--- config.mk ---
export PLATFORM = ihp-sg13g2
export DESIGN_NAME = divisor_arbitro_2req
export DESIGN_NICKNAME = d
export VERILOG_FILES = /design/src/rtl/divisor_arbitro_2req.sv
export SDC_FILE = /design/constraint.sdc
export NUM_CORES = 1
export LEC_CHECK = 0
export ABC_AREA = 1
export BUFFER_PORTS_ARGS = -buffer_cell sg13g2_buf_2
export CORE_ASPECT_RATIO = 0.6
export CORE_MARGIN = 25
export CORE_UTILIZATION = 33
export DETAILED_ROUTE_END_ITERATION = 16
export HOLD_SLACK_MARGIN = 0.12
export PLACE_DENSITY = 0.69
export SLEW_MARGIN = 10
export SYNTH_ARGS = -nofsm -noshare
export SYNTH_HDL_FRONTEND = slang
export SYNTH_SLANG_ARGS = --single-unit
export TNS_END_PERCENT = 20
--- constraint.sdc ---
create_clock -name clk -period 1.05 [get_ports clk]
set_input_delay 0.0525 -clock clk [delete_from_list [all_inputs] [get_ports clk]]
set_output_delay 0.0525 -clock clk [all_outputs]
set_load 0.1 [all_outputs]
--- src/rtl/divisor_arbitro_2req.sv ---
// Two-port round-robin front end for a shared 4-bit sequential divider.
// Divide-by-zero is answered locally; a hung divider is aborted after TIMEOUT_CYC wait cycles.
module divisor_arbitro_2req #(
   parameter int DATA_W      = 4,
   parameter int TIMEOUT_CYC = 8
) (
   input  logic              clk,
   input  logic              rst,
   input  logic              req0_valid,
   output logic              req0_ready,
   input  logic [DATA_W-1:0] req0_dividendo,
   input  logic [DATA_W-1:0] req0_divisor,
   input  logic              req1_valid,
   output logic              req1_ready,
   input  logic [DATA_W-1:0] req1_dividendo,
   input  logic [DATA_W-1:0] req1_divisor,
   output logic              resp_valid,
   input  logic              resp_ready,
   output logic              resp_id,
   output logic [DATA_W-1:0] resp_quociente,
   output logic [DATA_W-1:0] resp_resto,
   output logic              resp_dz,
   output logic              resp_err,
   output logic              div_start,
   output logic [DATA_W-1:0] div_dividendo,
   output logic [DATA_W-1:0] div_divisor,
   input  logic [DATA_W-1:0] div_quociente,
   input  logic [DATA_W-1:0] div_resto,
   input  logic              div_done,
   output logic              busy
);

   localparam int CNT_W = $clog2(TIMEOUT_CYC + 1);

   typedef enum logic [1:0] {IDLE, START, WAIT, RESP} state_t;

   state_t             state;
   logic               last_grant;
   logic [CNT_W-1:0]   wait_cnt;
   logic               grant_any;
   logic               grant_id;
   logic               accept;
   logic [DATA_W-1:0]  sel_dividendo;
   logic [DATA_W-1:0]  sel_divisor;

   // On a tie the port that did not win last time gets the divider.
   assign grant_any     = req0_valid | req1_valid;
   assign grant_id      = (req0_valid && req1_valid) ? ~last_grant : req1_valid;
   assign accept        = rst && (state == IDLE) && grant_any;
   assign req0_ready    = accept && !grant_id;
   assign req1_ready    = accept && grant_id;
   assign sel_dividendo = grant_id ? req1_dividendo : req0_dividendo;
   assign sel_divisor   = grant_id ? req1_divisor   : req0_divisor;
   assign busy          = (state != IDLE);

   always_ff @(posedge clk or negedge rst) begin
      if (!rst) begin
         state          <= IDLE;
         last_grant     <= 1'b1;
         wait_cnt       <= '0;
         resp_valid     <= 1'b0;
         resp_id        <= 1'b0;
         resp_quociente <= '0;
         resp_resto     <= '0;
         resp_dz        <= 1'b0;
         resp_err       <= 1'b0;
         div_start      <= 1'b0;
         div_dividendo  <= '0;
         div_divisor    <= '0;
      end else begin
         case (state)
            IDLE: begin
               if (grant_any) begin
                  last_grant    <= grant_id;
                  resp_id       <= grant_id;
                  div_dividendo <= sel_dividendo;
                  div_divisor   <= sel_divisor;
                  if (sel_divisor == '0) begin
                     resp_quociente <= '1;
                     resp_resto     <= sel_dividendo;
                     resp_dz        <= 1'b1;
                     resp_err       <= 1'b0;
                     resp_valid     <= 1'b1;
                     state          <= RESP;
                  end else begin
                     div_start <= 1'b1;
                     state     <= START;
                  end
               end
            end
            // div_done may linger from the previous operation, so it is not looked at here.
            START: begin
               div_start <= 1'b0;
               wait_cnt  <= '0;
               state     <= WAIT;
            end
            WAIT: begin
               if (div_done) begin
                  resp_quociente <= div_quociente;
                  resp_resto     <= div_resto;
                  resp_dz        <= 1'b0;
                  resp_err       <= 1'b0;
                  resp_valid     <= 1'b1;
                  state          <= RESP;
               end else if (wait_cnt == CNT_W'(TIMEOUT_CYC - 1)) begin
                  resp_quociente <= '0;
                  resp_resto     <= '0;
                  resp_dz        <= 1'b0;
                  resp_err       <= 1'b1;
                  resp_valid     <= 1'b1;
                  state          <= RESP;
               end else begin
                  wait_cnt <= wait_cnt + 1'b1;
               end
            end
            RESP: begin
               if (resp_ready) begin
                  resp_valid <= 1'b0;
                  state      <= IDLE;
               end
            end
            default: state <= IDLE;
         endcase
      end
   end

endmodule
==> metrics.md, run 1 <==
| Metric | Value |
|---|---|
| Total power | `~0.006 W` |
| H-tree levels | `2` |
| Final setup fails | `12` |
| Crit-path max FO | `6` |
| Max-slew violation count | `0` |
| Well-Tap Cells | `0` |
| Setup ws final | `-0.03943 ns` |
| Failing checks | `negative setup slack` |
| Gate Count Post-Synth | `between 100 and 150` |
| Fin. Hold Viols | `0` |
| Initial antenna violation count | `0` |
| Arr. time, crit path | `1.16 ns` |
| Post-route antenna net violation count | `0` |
| Kind of critical path | `flip-flop to flip-flop` |
| Worst Path Required | `roughly 1.1 ns` |
| Register area share after synthesis | `54.51%` |
| Reg clk slew, reported paths | `0.05 ns` |
| Pins over their fanout limit | `0` |
| Layout area overhead | `45.64%` |
| Max cap viols | `0` |
| Peak supply drop | `~15 mV` |
| Crit end category | `flip-flop` |
| Seq cells post-synth | `28` |
| Via count | `roughly 1,300` |
| Initial Utilization | `between 30% and 40%` |
| Cell Rows | `17` |
| Maximum clock insertion buffer count | `2` |
| Antenna cells | `0` |
| Die ar. | `between 15,000 and 20,000 sq um` |
| Detailed Routing Iterations Pass 1 | `3` |
| Tmin final | `between 1 and 1.5 ns` |
| Final period utilization | `103.8%` |
| Insertion delay to the later sink of the worst-skew pair | `roughly 0.19 ns` |
| Final Skew | `~0.0022 ns` |
| Total Wirelength | `6.029 mm` |
| CTS tree | `built` |
| Worst slew margin | `91.02%` |
| Pwr Density | `roughly 1600 nW/um^2` |
| CTS sink cnt | `28` |
| CTS buffer count | `5` |
| Lkg Pwr | `between 200 and 250 nW` |
| Fillers | `about 430` |
| Most common cell after layout, fill and taps aside | `buf_2` |
| Io pins | `54` |
| Vias in the first global route | `1,443` |
| Mapped Area | `2517 sq um` |
| Share of cells above drive strength 1 | `about two fifths` |
| Nets | `roughly 280` |
| Worst-margin pin slew | `approximately 0.23 ns` |
| Post-Syn Area per Cell | `about 17 sq um` |
| Status | `finished with violations` |
| CP startpoint kind | `flip-flop` |
| Max Freq | `between 0.9 and 1 GHz` |
| Synth Flop Type | `dfrbpq_1` |
| Hold Crit Class | `input pin to flip-flop` |
| Chip width | `around 160 um` |
| Synth Net Count | `between 150 and 200` |
| First-pass GRT wire length | `9.453 mm` |
| Placed cell areas | `between 3000 and 4000 sq um` |
| DRC viols | `0` |
| Core region area | `around 7000 sq um` |
| RSZ-0062 raised after global routing | `true` |
| DPL Wire Length | `approximately 4.7 mm` |
| GPL Wtd Cong | `about 0.55` |
| Final setup TNS | `-0.3521 ns` |
| Tot GR Track Use | `4.386%` |
| Port bufs | `53` |
| Post-layout utilization of the core | `around half` |
| DR vias/cell | `about 5` |
| Commonest non-fill, non-tap cells in the layout | `buf_2 (56), buf_1 (28), nand2_1 (25), dfrbpq_1 (25), o21ai_1 (14)` |
| Detailed Route Iter0 Violations | `26` |
| CTS root buf | `buf_4` |
| Cell variety after synth | `21` |
| Final Cell Area | `approximately 3700 sq um` |
| Gr ovfl total | `0` |
| Maximum number of pins on one net before global-route repair | `9` |
| WL/cell | `about 24 um` |
| Ys Warns | `1` |
| Chip height | `117.6 um` |
-- final timing paths --
path                                         start                       endpoint  slack (ns)  cells after the start
max                        wait_cnt[1]$_DFFE_PN0P_  resp_quociente[1]$_DFFE_PN0P_       -0.04                      9
max in group asynchronous                      rst      resp_resto[0]$_DFFE_PN0P_        0.22                      4
min                                       div_done           resp_err$_DFFE_PN0P_        0.13                      4
max reg2reg                wait_cnt[1]$_DFFE_PN0P_  resp_quociente[1]$_DFFE_PN0P_       -0.04                      9
min reg2reg                wait_cnt[3]$_DFFE_PN0P_        wait_cnt[3]$_DFFE_PN0P_        0.29                      1
min in group asynchronous                      rst        wait_cnt[1]$_DFFE_PN0P_        0.47                      2
-- timing repair --
action / 4_1_cts / 5_1_grt
setup buffers: 16 / 1
pin swaps: 14 / 2
gates cloned: 0 / 0
hold endpoints to repair: 15 / 0
endpoints found under the setup margin: 14 / 24
gates resized for setup: 9 / 4
hold buffers: 10 / 0
-- critical path: stages (launching register included) --
cell      delay (ns)
dfrbpq_1        0.20
nand2_2         0.05
inv_2           0.04
nand2_2         0.05
o21ai_1         0.15
nand2_2         0.11
nor2_2          0.07
nand2_2         0.11
buf_8           0.11
o21ai_1         0.08
-- power breakdown --
part           internal [W]  switching (W)
Clock              0.000208       0.000226
Sequential          0.00217       0.000174
Combinational      0.000989        0.00227
Total               0.00337        0.00267
-- state kept, by name, indices dropped and copies added, names as in the netlist, 2 cells and up --
register        flops
div_dividendo       4
div_divisor         4
resp_quociente      4
resp_resto          4
state               2
wait_cnt            4
-- per-layer routing --
| layer | global-route usage (%) | part of all wire [%] | vias to the layer above | wire length [um] |
|---|---|---|---|---|
| Metal5 | 0 | 0 | - | 0 |
| Metal4 | 0 | 0.27 | 0 | 16 |
| Metal3 | 7.851 | 48 | 5 | 2902 |
| Metal1 | - | - | 715 | - |
| Metal2 | 9.884 | 52 | 552 | 3110 |
-- through the flow --
stage | setup WS, ns | instances | hold slack [ns]
final | -0.03943 | 250 | 0.1339
after global routing | -0.1232 | 250 | 0.1406
after CTS | -0.02310 | 250 | 0.1278
after detailed placement | -0.03226 | 216 | 0.2727
after global placement | -0.008228 | 216 | 0.2677
after floorplan | -0.06629 | 148 | 0.1495
-- kinds of logic (layout without fill, tap and decap cells) --
| group | after synthesis | count (layout) | synth area share, % |
|---|---|---|---|
| buffers and inverters | 21 | 123 | 5.768 |
| muxes | 12 | 12 | 9.013 |
| AOI/OAI and AO/OA | 29 | 29 | 11.02 |
| and+or+nand+nor | 58 | 58 | 19.68 |
| DFF | 28 | 28 | 54.51 |
-- cell usage after synthesis, types with 2 or more instances --
| cell type | number | area share (%) |
|---|---|---|
| a21oi_1 | 9 | 3.2 |
| a22oi_1 | 5 | 2.2 |
| buf_4 | 2 | 1.2 |
| dfrbpq_1 | 28 | 55 |
| inv_1 | 15 | 3.2 |
| mux2_1 | 7 | 5.0 |
| mux2_2 | 5 | 4.0 |
| nand2_1 | 26 | 7.5 |
| nand2_2 | 12 | 5.2 |
| nand3_1 | 6 | 2.2 |
| nor2_1 | 6 | 1.7 |
| nor2_2 | 3 | 1.3 |
| nor2b_1 | 3 | 1.1 |
| o21ai_1 | 14 | 5.0 |
-- layout make-up --
| type | count | area (sq um) | share of cell area, % |
|---|---|---|---|
| Sequential cell | 28 | 1377 | 37.57 |
| Timing Repair Buffer | 98 | 1052 | 28.71 |
| Multi-Input combinational cell | 99 | 1031 | 28.12 |
| Inverter | 17 | 110.7 | 3.020 |
| Clock buffer | 8 | 94.35 | 2.574 |
Note: power is estimated with default switching activity, not from simulation.
==> run 2, diff against run 1 <==
--- a/config.mk
+++ b/config.mk
@@ -17,4 +17,3 @@
 export SYNTH_ARGS = -nofsm -noshare
 export SYNTH_HDL_FRONTEND = slang
 export SYNTH_SLANG_ARGS = --single-unit
-export TNS_END_PERCENT = 20
==> run 2 against run 1 <==
  * The flow still finishes with violations (negative setup slack)
  * Power rose by 0.93%
  * Clock power barely moved
  * Non-clock buffer count rose by 3
  * Maximum frequency rose by 1.2%
  * Sequential power barely moved
  * Global-route usage barely moved
  * Sequential share of layout area fell by 0.42 points
  * Combinational power rose by 2%
  * Via count rose by 1.4%
  * Routed wire length rose by 1.8%
  * Die area did not move
  * Critical endpoint unchanged
  * Largest power group unchanged
==> metrics.md, run 2 (synthesis gave the netlist of run 1 again) <==
| Metric | Value |
|---|---|
| Post-layout utilization of the core | `51.58%` |
| Hold path cells | `4` |
| Top Metal Used | `Metal4` |
| Pre-CTS setup slack | `-0.03226 ns` |
| Slowest cell on crit path | `dfrbpq_2` |
| Hold Startpoint | `div_done` |
| Register area | `1377 sq um` |
| CTS sink cnt | `28` |
| Most common cell after layout, fill and taps aside | `buf_2` |
| Worst slew margin | `approximately nine tenths` |
| Detailed Routing Iterations Pass 1 | `4` |
| CP cell instances | `inv_4 > nand2_2 > buf_2 > nand3_1 > nand2_2 > nor2_2 > nand2_2 > nand2_2 > nand2_2 > buf_8 > o21ai_1` |
| Max-slew violation count | `0` |
| Peak supply drop | `around 15 mV` |
| Pwr Density | `around 1600 nW/um^2` |
| First-pass GRT wire length | `9.460 mm` |
| Crit path max-delay family | `simple AND/OR/NAND/NOR gates` |
| Vias in the first global route | `between 1,000 and 1,500` |
| Final setup fails | `11` |
| Hold EP | `resp_err$_DFFE_PN0P_` |
| Chip width | `162.7 um` |
| Commonest non-fill, non-tap cells in the layout | `buf_2 (58), buf_1 (29), dfrbpq_1 (25)` |
| Hold Crit Class | `input pin to flip-flop` |
| R2R depth | `11` |
| Metal2 Wirelength | `approximately 3.2 mm` |
| Most used cell, CP | `nand2_2` |
| Pins over their fanout limit | `0` |
| Crit end category | `flip-flop` |
| Well-Tap Cells | `0` |
| Wire length on Metal3 | `2.927 mm` |
| Lkg Pwr | `about 240 nW` |
| Share of cells above drive strength 1 | `42.69%` |
| WL Metal4 | `26 um` |
| Reg clk slew, reported paths | `0.05 ns` |
| Worst R2R Start | `last_grant$_DFFE_PN1P_` |
| Arr. time, crit path | `between 1 and 1.5 ns` |
| Tightest hold margin | `about 0.13 ns` |
| Failing checks | `negative setup slack` |
| Port bufs | `53` |
| H-tree levels | `2` |
| Detailed Route Iter0 Violations | `33` |
| Buf/Inv on CP | `3` |
| GPL Wtd Cong | `between 0.5 and 0.6` |
| Cell Rows | `17` |
| Final Cell Area | `around 3700 sq um` |
| Final Skew | `around 0.0027 ns` |
| CP startpoint kind | `flip-flop` |
| Multi-input gate area | `1038 sq um` |
| Crit-path max FO | `6` |
| Die ar. | `~19,000 sq um` |
| CTS root buf | `buf_4` |
| Io pins | `54` |
| Fin. Hold Viols | `0` |
| Maximum clock insertion buffer count | `2` |
| DR vias/cell | `around 5.1` |
| Max cap viols | `0` |
| Setup ws final | `-0.02671 ns` |
| Layout area overhead | `47.30%` |
| Max Freq | `0.9288 GHz` |
| Insertion delay to the later sink of the worst-skew pair | `around 0.19 ns` |
| Initial Utilization | `between 30% and 40%` |
| Tmin final | `around 1.1 ns` |
| Gr ovfl total | `0` |
| Via count | `roughly 1,300` |
| Maximum number of pins on one net before global-route repair | `9` |
| Fillers | `424` |
| Worst-margin pin slew | `0.2250 ns` |
| Flop-to-flop setup slack | `-0.03 ns` |
| DPL Wire Length | `4.742 mm` |
| Placed cell areas | `3231 sq um` |
| Tot GR Track Use | `4.391%` |
| WL/cell | `~24 um` |
| Kind of critical path | `flip-flop to flip-flop` |
| Final period utilization | `102.5%` |
| Total Wirelength | `about 6.1 mm` |
| FF-to-FF End | `resp_quociente[1]$_DFFE_PN0P_` |
| Nets | `282` |
| Status | `finished with violations` |
| CTS tree | `built` |
| Initial antenna violation count | `0` |
| CTS buffer count | `5` |
| Chip height | `117.6 um` |
| Post-route antenna net violation count | `0` |
| Core region area | `7187 sq um` |
| RSZ-0062 raised after global routing | `true` |
| Antenna cells | `0` |
| DRC viols | `0` |
| Worst Path Required | `~1.1 ns` |
| CP peak stage delay | `0.20 ns` |
==> run 2: cell count changes in the layout (fill, tap and decap cells not counted) <==
cell	previous run	this run
buf_1	28	29
buf_2	56	58
buf_4	6	5
buf_8	4	5
nand2_1	25	23
nand2_2	13	15
==> run 2: report_power, final <==
group	switching, W	internal [W]
Sequential	0.000172	0.00217
Clock	0.000223	0.000208
Combinational	0.00229	0.00103
==> run 2: how the worst max path moves through the flow <==
stage	startpoint	to	depth (start not counted)
after floorplan	state[1]$_DFFE_PN0P_	req1_ready	5
after global placement	last_grant$_DFFE_PN1P_	resp_valid$_DFFE_PN0P_	12
after detailed placement	last_grant$_DFFE_PN1P_	resp_resto[2]$_DFFE_PN0P_	11
after CTS	last_grant$_DFFE_PN1P_	resp_quociente[0]$_DFFE_PN0P_	11
after global routing	last_grant$_DFFE_PN1P_	resp_quociente[0]$_DFFE_PN0P_	11
final	last_grant$_DFFE_PN1P_	resp_quociente[1]$_DFFE_PN0P_	11
==> run 2: layout make-up <==
cell class | instances | share of cell area, %
Clock buffer | 8 | 2.545
Inverter | 17 | 2.986
Multi-Input combinational cell | 99 | 28.00
Sequential cell | 28 | 37.15
Timing Repair Buffer | 101 | 29.32
==> run 2: tightest hold or removal path, delay by kind of cell <==
kind            cells  cell delay, ns
compound gates      1            0.06
buf+inv             2            0.13
simple gates        1            0.06
==> run 2: layer usage <==
layer / vias up / GRT usage (%)
Metal1: 720 / -
Metal2: 563 / 9.908
Metal3: 7 / 7.851
Metal4: 0 / 0
Metal5: - / 0
==> run 2: timing repair <==
| action | in CTS | in global routing |
|---|---|---|
| hold buffers | 10 | 0 |
| setup buffers | 16 | 7 |
| setup endpoints to repair | 14 | 24 |
| pin swaps | 14 | 7 |
| endpoints found under the hold margin | 15 | 0 |
| resized for setup | 9 | 9 |
==> run 2: per-stage QoR <==
| step | instances | setup TNS, ns | power [W] |
|---|---|---|---|
| finish | 253 | -0.2126 | 0.006091 |
| floorplan | 148 | -0.07627 | 0.004640 |
| global route | 253 | -1.649 | 0.006423 |
| detailed placement | 216 | -0.1621 | 0.005372 |
| global placement | 216 | -0.008228 | 0.005351 |
| CTS | 250 | -0.1704 | 0.006039 |
